===== config.mk =====
export PLATFORM = asap7
export DESIGN_NAME = display_scan_driver
export DESIGN_NICKNAME = d
export VERILOG_FILES = /design/src/rtl/display_scan_driver.sv
export SDC_FILE = /design/constraint.sdc
export NUM_CORES = 1
export LEC_CHECK = 0
export BUFFER_PORTS_ARGS = -buffer_cell BUFx2_ASAP7_75t_R
export CORE_AREA = 1.5 1.5 11.7 11.9
export CORNER = BC
export CTS_CLUSTER_SIZE = 24
export DETAILED_ROUTE_END_ITERATION = 7
export DIE_AREA = 0 0 13.2 13.4
export PLACE_DENSITY = 0.65
export SKIP_LAST_GASP = 1
export SYNTH_ARGS = -nofsm -noshare
export SYNTH_HDL_FRONTEND = slang
export SYNTH_SLANG_ARGS = --single-unit

===== constraint.sdc =====
# times in ps, capacitances in fF
create_clock -name clk -period 330 [get_ports clk]
set_clock_uncertainty 5 [all_clocks]
set_input_delay 16.5 -clock clk [delete_from_list [all_inputs] [get_ports clk]]
set_output_delay 16.5 -clock clk [all_outputs]
set_load 2 [all_outputs]

===== src/rtl/display_scan_driver.sv =====
// rtl/display_scan_driver.sv - time-multiplexed 7-segment scan driver with a double-buffered frame load port
module display_scan_driver #(
  parameter int unsigned NUM_DIGITS   = 4,
  parameter int unsigned BLANK_CYCLES = 16,
  parameter int unsigned SHOW_CYCLES  = 50000,
  parameter logic [3:0]  BLANK_CODE   = 4'd15
) (
  input  logic                          clk,
  input  logic                          rst,
  input  logic                          enable,
  input  logic                          load_valid,
  output logic                          load_ready,
  input  logic [4*NUM_DIGITS-1:0]       load_data,
  output logic [3:0]                    char_sel,
  output logic [NUM_DIGITS-1:0]         an_n,
  output logic [$clog2(NUM_DIGITS)-1:0] digit_idx,
  output logic                          frame_done
);

  localparam int unsigned IDX_W   = $clog2(NUM_DIGITS);
  localparam int unsigned CNT_MAX = (BLANK_CYCLES > SHOW_CYCLES) ? BLANK_CYCLES : SHOW_CYCLES;
  localparam int unsigned CNT_W   = $clog2(CNT_MAX + 1);

  localparam logic [CNT_W-1:0] BLANK_LAST = CNT_W'(BLANK_CYCLES - 1);
  localparam logic [CNT_W-1:0] SHOW_LAST  = CNT_W'(SHOW_CYCLES - 1);
  localparam logic [IDX_W-1:0] IDX_LAST   = IDX_W'(NUM_DIGITS - 1);

  typedef enum logic [1:0] {
    ST_IDLE  = 2'd0,
    ST_BLANK = 2'd1,
    ST_SHOW  = 2'd2
  } state_t;

  state_t                         state_q, state_d;
  logic [CNT_W-1:0]               cnt_q, cnt_d;
  logic [IDX_W-1:0]               digit_idx_q, digit_idx_d;
  logic [NUM_DIGITS-1:0][3:0]     display_q, display_d;
  logic [NUM_DIGITS-1:0][3:0]     pending_q, pending_d;
  logic                           pending_valid_q, pending_valid_d;
  logic                           load_ready_q, load_ready_d;
  logic [3:0]                     char_sel_q, char_sel_d;
  logic [NUM_DIGITS-1:0]          an_n_q, an_n_d;
  logic                           frame_done_q, frame_done_d;
  logic                           load_fire;
  logic                           commit;

  // Next-state: scan sequencing, frame-boundary commit, load capture and registered output values
  always_comb begin
    state_d         = state_q;
    cnt_d           = cnt_q;
    digit_idx_d     = digit_idx_q;
    display_d       = display_q;
    pending_d       = pending_q;
    pending_valid_d = pending_valid_q;
    frame_done_d    = 1'b0;
    commit          = 1'b0;
    load_fire       = load_valid && load_ready_q;

    case (state_q)
      ST_IDLE: begin
        cnt_d       = '0;
        digit_idx_d = '0;
        if (enable) begin
          state_d = ST_BLANK;
        end
      end
      ST_BLANK: begin
        if (!enable) begin
          state_d     = ST_IDLE;
          cnt_d       = '0;
          digit_idx_d = '0;
        end else if (cnt_q == BLANK_LAST) begin
          state_d = ST_SHOW;
          cnt_d   = '0;
        end else begin
          cnt_d = cnt_q + CNT_W'(1);
        end
      end
      ST_SHOW: begin
        if (!enable) begin
          // Stopping never counts as a frame boundary, so pending stays put
          state_d     = ST_IDLE;
          cnt_d       = '0;
          digit_idx_d = '0;
        end else if (cnt_q == SHOW_LAST) begin
          state_d = ST_BLANK;
          cnt_d   = '0;
          if (digit_idx_q == IDX_LAST) begin
            digit_idx_d  = '0;
            frame_done_d = 1'b1;
            commit       = pending_valid_q;
          end else begin
            digit_idx_d = digit_idx_q + IDX_W'(1);
          end
        end else begin
          cnt_d = cnt_q + CNT_W'(1);
        end
      end
      default: begin
        state_d     = ST_IDLE;
        cnt_d       = '0;
        digit_idx_d = '0;
      end
    endcase

    if (commit) begin
      display_d       = pending_q;
      pending_valid_d = 1'b0;
    end

    // A commit and a load never coincide: pending is full whenever commit is set, so ready is low
    if (load_fire) begin
      if (state_q == ST_IDLE) begin
        display_d = load_data;
      end else begin
        pending_d       = load_data;
        pending_valid_d = 1'b1;
      end
    end

    // Ready reopens one cycle after the commit, not in the boundary cycle itself
    load_ready_d = !pending_valid_d && !commit;

    // Outputs follow the next state so they line up with it cycle for cycle
    char_sel_d = (state_d == ST_IDLE) ? BLANK_CODE : display_d[digit_idx_d];
    an_n_d     = '1;
    if (state_d == ST_SHOW) begin
      an_n_d[digit_idx_d] = 1'b0;
    end
  end

  // State and output registers with synchronous reset
  always_ff @(posedge clk) begin
    if (rst) begin
      state_q         <= ST_IDLE;
      cnt_q           <= '0;
      digit_idx_q     <= '0;
      display_q       <= {NUM_DIGITS{BLANK_CODE}};
      pending_q       <= '0;
      pending_valid_q <= 1'b0;
      load_ready_q    <= 1'b1;
      char_sel_q      <= BLANK_CODE;
      an_n_q          <= '1;
      frame_done_q    <= 1'b0;
    end else begin
      state_q         <= state_d;
      cnt_q           <= cnt_d;
      digit_idx_q     <= digit_idx_d;
      display_q       <= display_d;
      pending_q       <= pending_d;
      pending_valid_q <= pending_valid_d;
      load_ready_q    <= load_ready_d;
      char_sel_q      <= char_sel_d;
      an_n_q          <= an_n_d;
      frame_done_q    <= frame_done_d;
    end
  end

  assign load_ready = load_ready_q;
  assign char_sel   = char_sel_q;
  assign an_n       = an_n_q;
  assign digit_idx  = digit_idx_q;
  assign frame_done = frame_done_q;

endmodule

==> impl_metrics.env, run 1 <==
export IMPL_finalWorstSetupSlack_ps=29.6
export IMPL_synth_area_leaders="DFFHQNx1 41%, NAND2x1 8.3%, OA211x2 6.7%"
export IMPL_slew_headroom=0.642
export IMPL_crit_path_end_kind="flip-flop"
export IMPL_cts_path_max_buffers=2
export IMPL_rsz0062_at_grt="false"
export IMPL_max_clock_freq_ghz=3.33
export IMPL_ctsHoldBuffers=36
export IMPL_cts_tree="done"
export IMPL_via_count=3334
export IMPL_antennaDiodeCount=0
export IMPL_hold_slack_ps=5.01
export IMPL_cp_startpoint="cnt_q[2]"
export IMPL_place_congestion=0.520
export IMPL_cp_arrival_ps=342
export IMPL_grt_first_pass_wirelength_um=1410
export IMPL_ys_flop_type="DFFHQNx1"
export IMPL_drt_iter0_markers=82
export IMPL_io_buffers=31
export IMPL_cts_buffers=9
export IMPL_ys_warn_count=1
export IMPL_dpl_hpwl_um=593
export IMPL_synth_area_per_cell_sq_um=0.131
export IMPL_slew_viol_final=0
export IMPL_cp_data_required_time_ps=371
export IMPL_cts_setup_buffers=0
export IMPL_clock_sinks=63
export IMPL_final_cell_count_no_fill=493
export IMPL_ys_ff_latch=63
export IMPL_grt_use_total=0.0609
export IMPL_firstDrtPassIters=4
export IMPL_pin_count=32
export IMPL_synth_area_leader_cell="DFFHQNx1"
export IMPL_routed_via_density=6.76
export IMPL_m3_length_um=403
export IMPL_ys_async_sr_fraction=0
export IMPL_drc=0
export IMPL_htree_levels=3
export IMPL_ir_drop_uv=4310
export IMPL_clk_pin_slew_worst_paths_ps=25
export IMPL_syn_area_sq_um=45.2
export IMPL_tns_ps=0
export IMPL_leakagePower_nw=32.5
export IMPL_core_sq_um=104
export IMPL_place_ws_ps=26.9
export IMPL_ys_seq_area_frac=0.407
export IMPL_synth_nets=366
export IMPL_routed_wl_um=874
export IMPL_critPathLaunchType="flip-flop"
export IMPL_fin_total_pwr_mw=0.637
export IMPL_r2r_start="cnt_q[2]"
export IMPL_period_share=0.910
export IMPL_worstHoldPathType="in -> reg"
export IMPL_postCtsResizedCells=0
export IMPL_cap_viol_max_count=0
export IMPL_wl_m4_um=60
export IMPL_critical_path_class="reg -> reg"
export IMPL_root_buffer="BUFx2"
export IMPL_top_layer_used="M5"
export IMPL_power_density_nw_per_um2=11900
export IMPL_grt_max_degree=30
export IMPL_die_area_sq_um=177
export IMPL_fin_nets=432
export IMPL_crit_path_max_fanout=16
export IMPL_max_slew_worst_pin_slew_ps=115
export IMPL_die_h_um=13.4
export IMPL_ant_nets=0
export IMPL_grt_pass1_vias=2967
export IMPL_hold_viol=0
export IMPL_syn2layout_area_growth_pct=18.1
export IMPL_wl_m2_um=379
export IMPL_clk_latency_ps=46
export IMPL_rows=38
export IMPL_drive_gt1_frac=0.376
export IMPL_period_minus_slack_ps=300
export IMPL_synthesis_instances=346
export IMPL_hold_start="load_data[8]"
export IMPL_post_drt_wl_per_cell_um=1.77
export IMPL_ys_types=30
export IMPL_initial_core_util=0.434
export IMPL_setup_viol_count_final=0
export IMPL_place_inst=440
export IMPL_overflow=0
export IMPL_dieWidth_um=13.2
export IMPL_status="completed"
export IMPL_yosysTopAreaCellShare=0.407
==> critical path, cell delays in order (launching register included) <==
cell and delay [ps]:
DFFHQNx1 53, OR4x1 37, OR4x2 41, OR5x2 63, OR3x1 26, OA211x2 28
OA211x2 23, OR3x1 21
==> synthesized netlist by cell type (6+ instances only) <==
master	number
NAND3x1	10
AND4x1	10
OR3x1	29
BUFx2	16
NOR2x1	9
INVx1	43
NAND2x1	43
DFFHQNx1	63
OR2x2	14
AND2x2	9
OA21x2	6
OA211x2	26
AND3x1	22
==> per-stage QoR <==
step / util / instance area, sq um
after CTS: 0.512 / 53.3
final: 0.512 / 53.4
after global placement: 0.467 / 48.7
after floorplan: - / 45.2
after detailed placement: 0.467 / 48.7
after global routing: 0.512 / 53.4
==> cells by family (layout without fill, tap and decap cells) <==
logic type / count (synthesis) / count (layout) / synth area share
flops: 63 / 63 / 0.407
buf+inv: 62 / 133 / 0.0765
compound gates: 56 / 56 / 0.164
xor+xnor: 2 / 2 / 0.00710
simple gates: 163 / 163 / 0.346
==> report_power, final <==
group | internal (mW) | switching, mW
Clock | 0.149 | 0.105
Combinational | 0.0408 | 0.0365
Sequential | 0.300 | 0.00588
==> state kept, by name, summed over array words and instances (netlist names) <==
name	cells
an_n	4
char_sel	4
cnt_q	16
digit_idx	2
display_q	16
frame_done	1
load_ready	1
pending_q	16
pending_valid_q	1
state_q	2
==> path summary, 6_finish.rpt <==
kind / endpoint / cells after the start / slack, ps
worst max-delay path: char_sel[2] / 7 / 30
worst max register to register: char_sel[2] / 7 / 30
worst min-delay path: display_q[8] / 4 / 5
worst min register to register: cnt_q[8] / 2 / 47
==> placed cells by master, fill, tap and decap left out, types with 9 or more instances in the layout <==
cell type / instances
NAND3x1: 10
OA211x2: 26
INVx1: 43
OR3x1: 29
NOR2x1: 9
AND2x2: 9
OR2x2: 14
DFFHQNx1: 63
NAND2x1: 43
BUFx2: 80
AND3x1: 22
AND4x1: 10
==> area by class of cell <==
| cell class | count | area (sq um) |
|---|---|---|
| fill | 553 | 50.8 |
| multi-input combinational | 221 | 23.3 |
| sequential | 63 | 18.4 |
| timing repair buffer | 74 | 5.54 |
| tap | 76 | 2.22 |
| clock buffer | 16 | 2.01 |
| inverter | 43 | 1.88 |
==> routing by layer <==
layer  vias up  GRT usage
M7           -          0
M6           0          0
M5           0     0.0256
M4          30     0.0179
M3         160      0.113
M2        1805      0.142
M1        1339          -
Note: power is estimated with default switching activity, not from simulation.
==> run 2: changes to the inputs <==
- CAP_MARGIN: default -> 20
- CORE_AREA: 1.5 1.5 11.7 11.9 -> 1.5 1.5 11.2 11.4
- DIE_AREA: 0 0 13.2 13.4 -> 0 0 12.7 12.9
- PLACE_DENSITY: 0.65 -> 0.7
==> run 2 against run 1 <==
First-iteration DRC count decreased by 1.2%. Die area fell by 7.4%. Via count fell by 2.3%. Global-route usage increased by 0.42 points. Largest cell class unchanged. Clock power shrank 30%. Power shrank 12%. Flip-flop and latch count is the same. Combinational power barely moved. Final area fell by 1.6%. Sequential power about the same.
==> impl_metrics.env, run 2 (synthesized netlist as in run 1, its figures left out) <==
export IMPL_place_congestion=0.557
export IMPL_post_drt_wl_per_cell_um=1.75
export IMPL_hold_viol=0
export IMPL_cap_viol_max_count=0
export IMPL_core_sq_um=94.0
export IMPL_pin_count=32
export IMPL_period_minus_slack_ps=305
export IMPL_drc=0
export IMPL_rsz0062_at_grt="false"
export IMPL_via_count=3256
export IMPL_postCtsResizedCells=0
export IMPL_leakagePower_nw=31.5
export IMPL_reg2reg_depth=7
export IMPL_clk_latency_ps=46
export IMPL_cts_path_max_buffers=2
export IMPL_cp_arrival_ps=345
export IMPL_r2r_setup_slack_ps=25
export IMPL_register_area_sq_um=18.4
export IMPL_slew_viol_final=0
export IMPL_cts_buffers=9
export IMPL_period_share=0.924
export IMPL_dpl_hpwl_um=580
export IMPL_grt_use_total=0.0651
export IMPL_max_clock_freq_ghz=3.28
export IMPL_htree_levels=3
export IMPL_layout_commonest_cell="BUFx2"
export IMPL_tns_ps=0
export IMPL_cp_data_required_time_ps=370
export IMPL_setup_viol_count_final=0
export IMPL_cp_startpoint="cnt_q[0]"
export IMPL_syn2layout_area_growth_pct=16.2
export IMPL_cts_setup_buffers=0
export IMPL_die_h_um=12.9
export IMPL_io_buffers=31
export IMPL_initial_core_util=0.481
export IMPL_grt_first_pass_wirelength_um=1410
export IMPL_most_common_layout_cells="79 x BUFx2, 63 x DFFHQNx1, 43 x INVx1, 43 x NAND2x1, 29 x OR3x1"
export IMPL_cts_tree="done"
export IMPL_slew_headroom=0.571
export IMPL_firstDrtPassIters=4
export IMPL_critical_path_class="reg -> reg"
export IMPL_ir_drop_uv=2910
export IMPL_rows=36
export IMPL_nFillCells=486
export IMPL_fin_total_pwr_mw=0.561
export IMPL_ant_nets=0
export IMPL_clock_sinks=63
export IMPL_root_buffer="BUFx2"
export IMPL_final_core_util=0.559
export IMPL_antennaDiodeCount=0
export IMPL_crit_path_end_kind="flip-flop"
export IMPL_clk_pin_slew_worst_paths_ps=26
export IMPL_worstHoldPathType="in -> reg"
export IMPL_die_area_sq_um=164
export IMPL_drt_iter0_markers=81
export IMPL_routed_wl_um=854
export IMPL_fin_nets=432
export IMPL_status="completed"
export IMPL_crit_path_max_fanout=16
export IMPL_r2r_end="char_sel[1]"
export IMPL_grt_pass1_vias=3056
export IMPL_critPathLaunchType="flip-flop"
export IMPL_crit_end="char_sel[1]"
export IMPL_max_slew_worst_pin_slew_ps=137
export IMPL_reg_top3="cnt_q x16, display_q x16, pending_q x16"
export IMPL_power_density_nw_per_um2=10700
export IMPL_routed_via_density=6.66
export IMPL_ctsHoldBuffers=37
export IMPL_drive_gt1_frac=0.376
export IMPL_overflow=0
export IMPL_multiInputGateArea_sq_um=23.3
export IMPL_r2r_start="cnt_q[0]"
export IMPL_grt_max_degree=35
export IMPL_dieWidth_um=12.7
==> run 2: report_power, final <==
part	total [mW]	internal, mW	switching (mW)	leakage (nW)
Sequential	0.306	0.300	0.00606	9.49
Combinational	0.0771	0.0410	0.0361	21.1
Clock	0.178	0.0720	0.106	0.881
==> run 2: area by class of cell <==
type	instances	area share
clock buffers	14	0.0228
clock inverters	2	0.00278
inverters	43	0.0358
multi-input cells	221	0.445
flip-flops and latches	63	0.350
well taps	72	0.0400
repair buffers	74	0.104
==> run 2: how the worst min path moves through the flow <==
| stage | cells past startpoint | endpoint | start | slack [ps] |
|---|---|---|---|---|
| 2_1_floorplan | 2 | frame_done | rst | 15 |
| 3_3_place_gp | 2 | state_q[0] | enable | 32 |
| 3_5_place_dp | 2 | digit_idx[1] | enable | 32 |
| 4_1_cts | 3 | digit_idx[0] | rst | 0.02 |
| 5_1_grt | 4 | digit_idx[1] | enable | 5 |
| 6_report | 4 | state_q[0] | enable | 6 |
==> run 2: through the flow <==
stage | hold slack [ps] | instances | setup slack [ps] | cell area (sq um)
after global placement | 32.2 | 435 | 27.5 | 48.4
after floorplan | 15.2 | 346 | 54.1 | 45.2
final | 6.39 | 489 | 24.9 | 52.5
after global routing | 4.74 | 489 | 18.5 | 52.5
after detailed placement | 32.2 | 435 | 22.1 | 48.4
after CTS | 0.0152 | 488 | 26.8 | 52.4
==> run 2: critical path: stages, from the launching register on <==
cell and delay (ps):
DFFHQNx1 57, OR4x1 38, OR4x2 41, OR5x2 62, OR3x1 25, OA211x2 28
OA211x2 22, OR3x1 21
==> run 2: metal layers <==
| metal | vias to the layer above | GRT usage | routed length [um] |
|---|---|---|---|
| M2 | 1718 | 0.149 | 352 |
| M1 | 1339 | - | - |
| M4 | 39 | 0.0168 | 62 |
| M3 | 160 | 0.127 | 402 |
| M6 | 0 | 0 | 0 |
| M7 | - | 0 | 0 |
| M5 | 0 | 0.0253 | 36 |
==> run 3: changes to the inputs <==
- HOLD_SLACK_MARGIN: default -> 15.0
- REMOVE_ABC_BUFFERS: default -> 1
==> run 3 against run 2 <==
Critical path depth did not move. Clock power grew 17%. Utilization increased by 2.1 points. Register-to-register slack better by 7 ps. Combinational power is 7.5% higher. Largest power group unchanged.
==> impl_metrics.env, run 3 (synthesized netlist as in run 1, its figures left out) <==
export IMPL_status="completed"
export IMPL_timing_critical_path_buf_inv=0
export IMPL_r2r_end="char_sel[1]"
export IMPL_grt_pass1_vias=3244
export IMPL_whs_endpoint="display_q[9]"
export IMPL_crit_path_end_kind="flip-flop"
export IMPL_grt_use_total=0.0668
export IMPL_grt_first_pass_wirelength_um=1450
export IMPL_cts_tree="done"
export IMPL_r2r_setup_slack_ps=32
export IMPL_htree_levels=3
export IMPL_rows=36
export IMPL_setup_viol_count_final=0
export IMPL_clk_pin_slew_worst_paths_ps=24
export IMPL_critPathLaunchType="flip-flop"
export IMPL_antennaDiodeCount=0
export IMPL_firstDrtPassIters=4
export IMPL_crit_path_max_fanout=16
export IMPL_overflow=0
export IMPL_routed_via_density=6.65
export IMPL_most_common_layout_cells="102 x BUFx2, 63 x DFFHQNx1, 43 x INVx1, 43 x NAND2x1, 29 x OR3x1"
export IMPL_ir_drop_uv=3290
export IMPL_post_drt_wl_per_cell_um=1.73
export IMPL_hold_start="load_data[9]"
export IMPL_dpl_cell_area_sq_um=48.4
export IMPL_initial_core_util=0.481
export IMPL_routed_wl_um=886
export IMPL_fin_nets=455
export IMPL_whs_path_depth=5
export IMPL_drt_iter0_markers=126
export IMPL_max_stage_delay_ps=62
export IMPL_worstHoldPathType="in -> reg"
export IMPL_slew_headroom=0.721
export IMPL_cp_arrival_ps=339
export IMPL_drive_gt1_frac=0.409
export IMPL_cts_path_max_buffers=2
export IMPL_syn2layout_area_growth_pct=20.6
export IMPL_rsz0062_at_grt="false"
export IMPL_period_share=0.904
export IMPL_slew_viol_final=0
export IMPL_hold_viol=0
export IMPL_power_density_nw_per_um2=11000
export IMPL_io_buffers=31
export IMPL_core_sq_um=94.0
export IMPL_critical_path_class="reg -> reg"
export IMPL_pin_count=32
export IMPL_tns_ps=0
export IMPL_r2r_start="cnt_q[2]"
export IMPL_worstPathCellList="OR4x1 -> OR4x2 -> OR5x2 -> OR3x1 -> OA211x2 -> OA211x2 -> OR3x1"
export IMPL_dieWidth_um=12.7
export IMPL_postCtsResizedCells=0
export IMPL_die_h_um=12.9
export IMPL_period_minus_slack_ps=298
export IMPL_place_ws_ps=30.2
export IMPL_max_clock_freq_ghz=3.35
export IMPL_cp_data_required_time_ps=371
export IMPL_leakagePower_nw=33.0
export IMPL_cts_setup_buffers=0
export IMPL_max_slew_worst_pin_slew_ps=89.3
export IMPL_reg_top3="cnt_q x16, display_q x16, pending_q x16"
export IMPL_place_congestion=0.548
export IMPL_slowest_stage="OR5x2"
export IMPL_clk_latency_ps=46
export IMPL_via_count=3403
export IMPL_fin_area_sq_um=54.5
export IMPL_ant_nets=0
export IMPL_die_area_sq_um=164
export IMPL_cap_viol_max_count=0
export IMPL_layout_commonest_cell="BUFx2"
export IMPL_grt_max_degree=35
export IMPL_finalWorstSetupSlack_ps=31.5
export IMPL_cpLargestDelayFamily="simple AND/OR/NAND/NOR gates"
export IMPL_cts_buffers=9
export IMPL_drc=0
export IMPL_clock_sinks=63
export IMPL_root_buffer="BUFx2"
export IMPL_dpl_hpwl_um=577
export IMPL_reg2reg_depth=7
[run 3: repair_timing]
action	4_1_cts	5_1_grt
hold endpoints to repair	43	0
hold buffers	61	0
setup endpoints to repair	0	0
[run 3: where the power goes]
| part | switching, mW | internal (mW) | total (mW) |
|---|---|---|---|
| clock | 0.105 | 0.104 | 0.209 |
| combinational | 0.0377 | 0.0452 | 0.0829 |
| sequential | 0.00594 | 0.300 | 0.306 |
| total | 0.149 | 0.449 | 0.597 |
[run 3: layout make-up]
| class | count | area (sq um) |
|---|---|---|
| clock inverter | 1 | 0.0729 |
| tap | 72 | 2.10 |
| fill | 490 | 39.5 |
| clock buffer | 15 | 1.55 |
| timing repair buffer | 97 | 7.14 |
| sequential | 63 | 18.4 |
| inverter | 43 | 1.88 |
| multi-input combinational | 221 | 23.3 |
[run 3: how the worst max path moves through the flow]
stage                  endpoint  startpoint  cells past startpoint
floorplan           char_sel[0]    cnt_q[0]                      7
finish              char_sel[1]    cnt_q[2]                      7
detailed placement  char_sel[2]    cnt_q[2]                      7
CTS                 char_sel[2]    cnt_q[2]                      7
global route        char_sel[1]    cnt_q[2]                      7
global placement    char_sel[0]    cnt_q[2]                      7
[run 3: worst register-to-register path, stage delays in order (launching register included)]
cell	delay [ps]
DFFHQNx1	53
OR4x1	38
OR4x2	41
OR5x2	63
OR3x1	30
OA211x2	28
OA211x2	23
OR3x1	20
[run 3: per-stage QoR]
step	hold slack [ps]	power, mW	util	cells
after global routing	16.0	0.611	0.580	512
after detailed placement	32.1	0.384	0.515	435
after global placement	31.5	0.383	0.515	435
after CTS	16.5	0.598	0.580	512
final	16.5	0.597	0.580	512
after floorplan	7.84	0.369	-	327
[run 3: per-layer routing]
layer | wire length [um] | share of wire | track usage | vias up
M1 | - | - | - | 1385
M2 | 359 | 0.41 | 0.151 | 1782
M3 | 409 | 0.46 | 0.129 | 195
M4 | 77 | 0.087 | 0.0201 | 41
M5 | 40 | 0.045 | 0.0258 | 0
M6 | 0 | 0 | 0 | 0
M7 | 0 | 0 | 0 | -
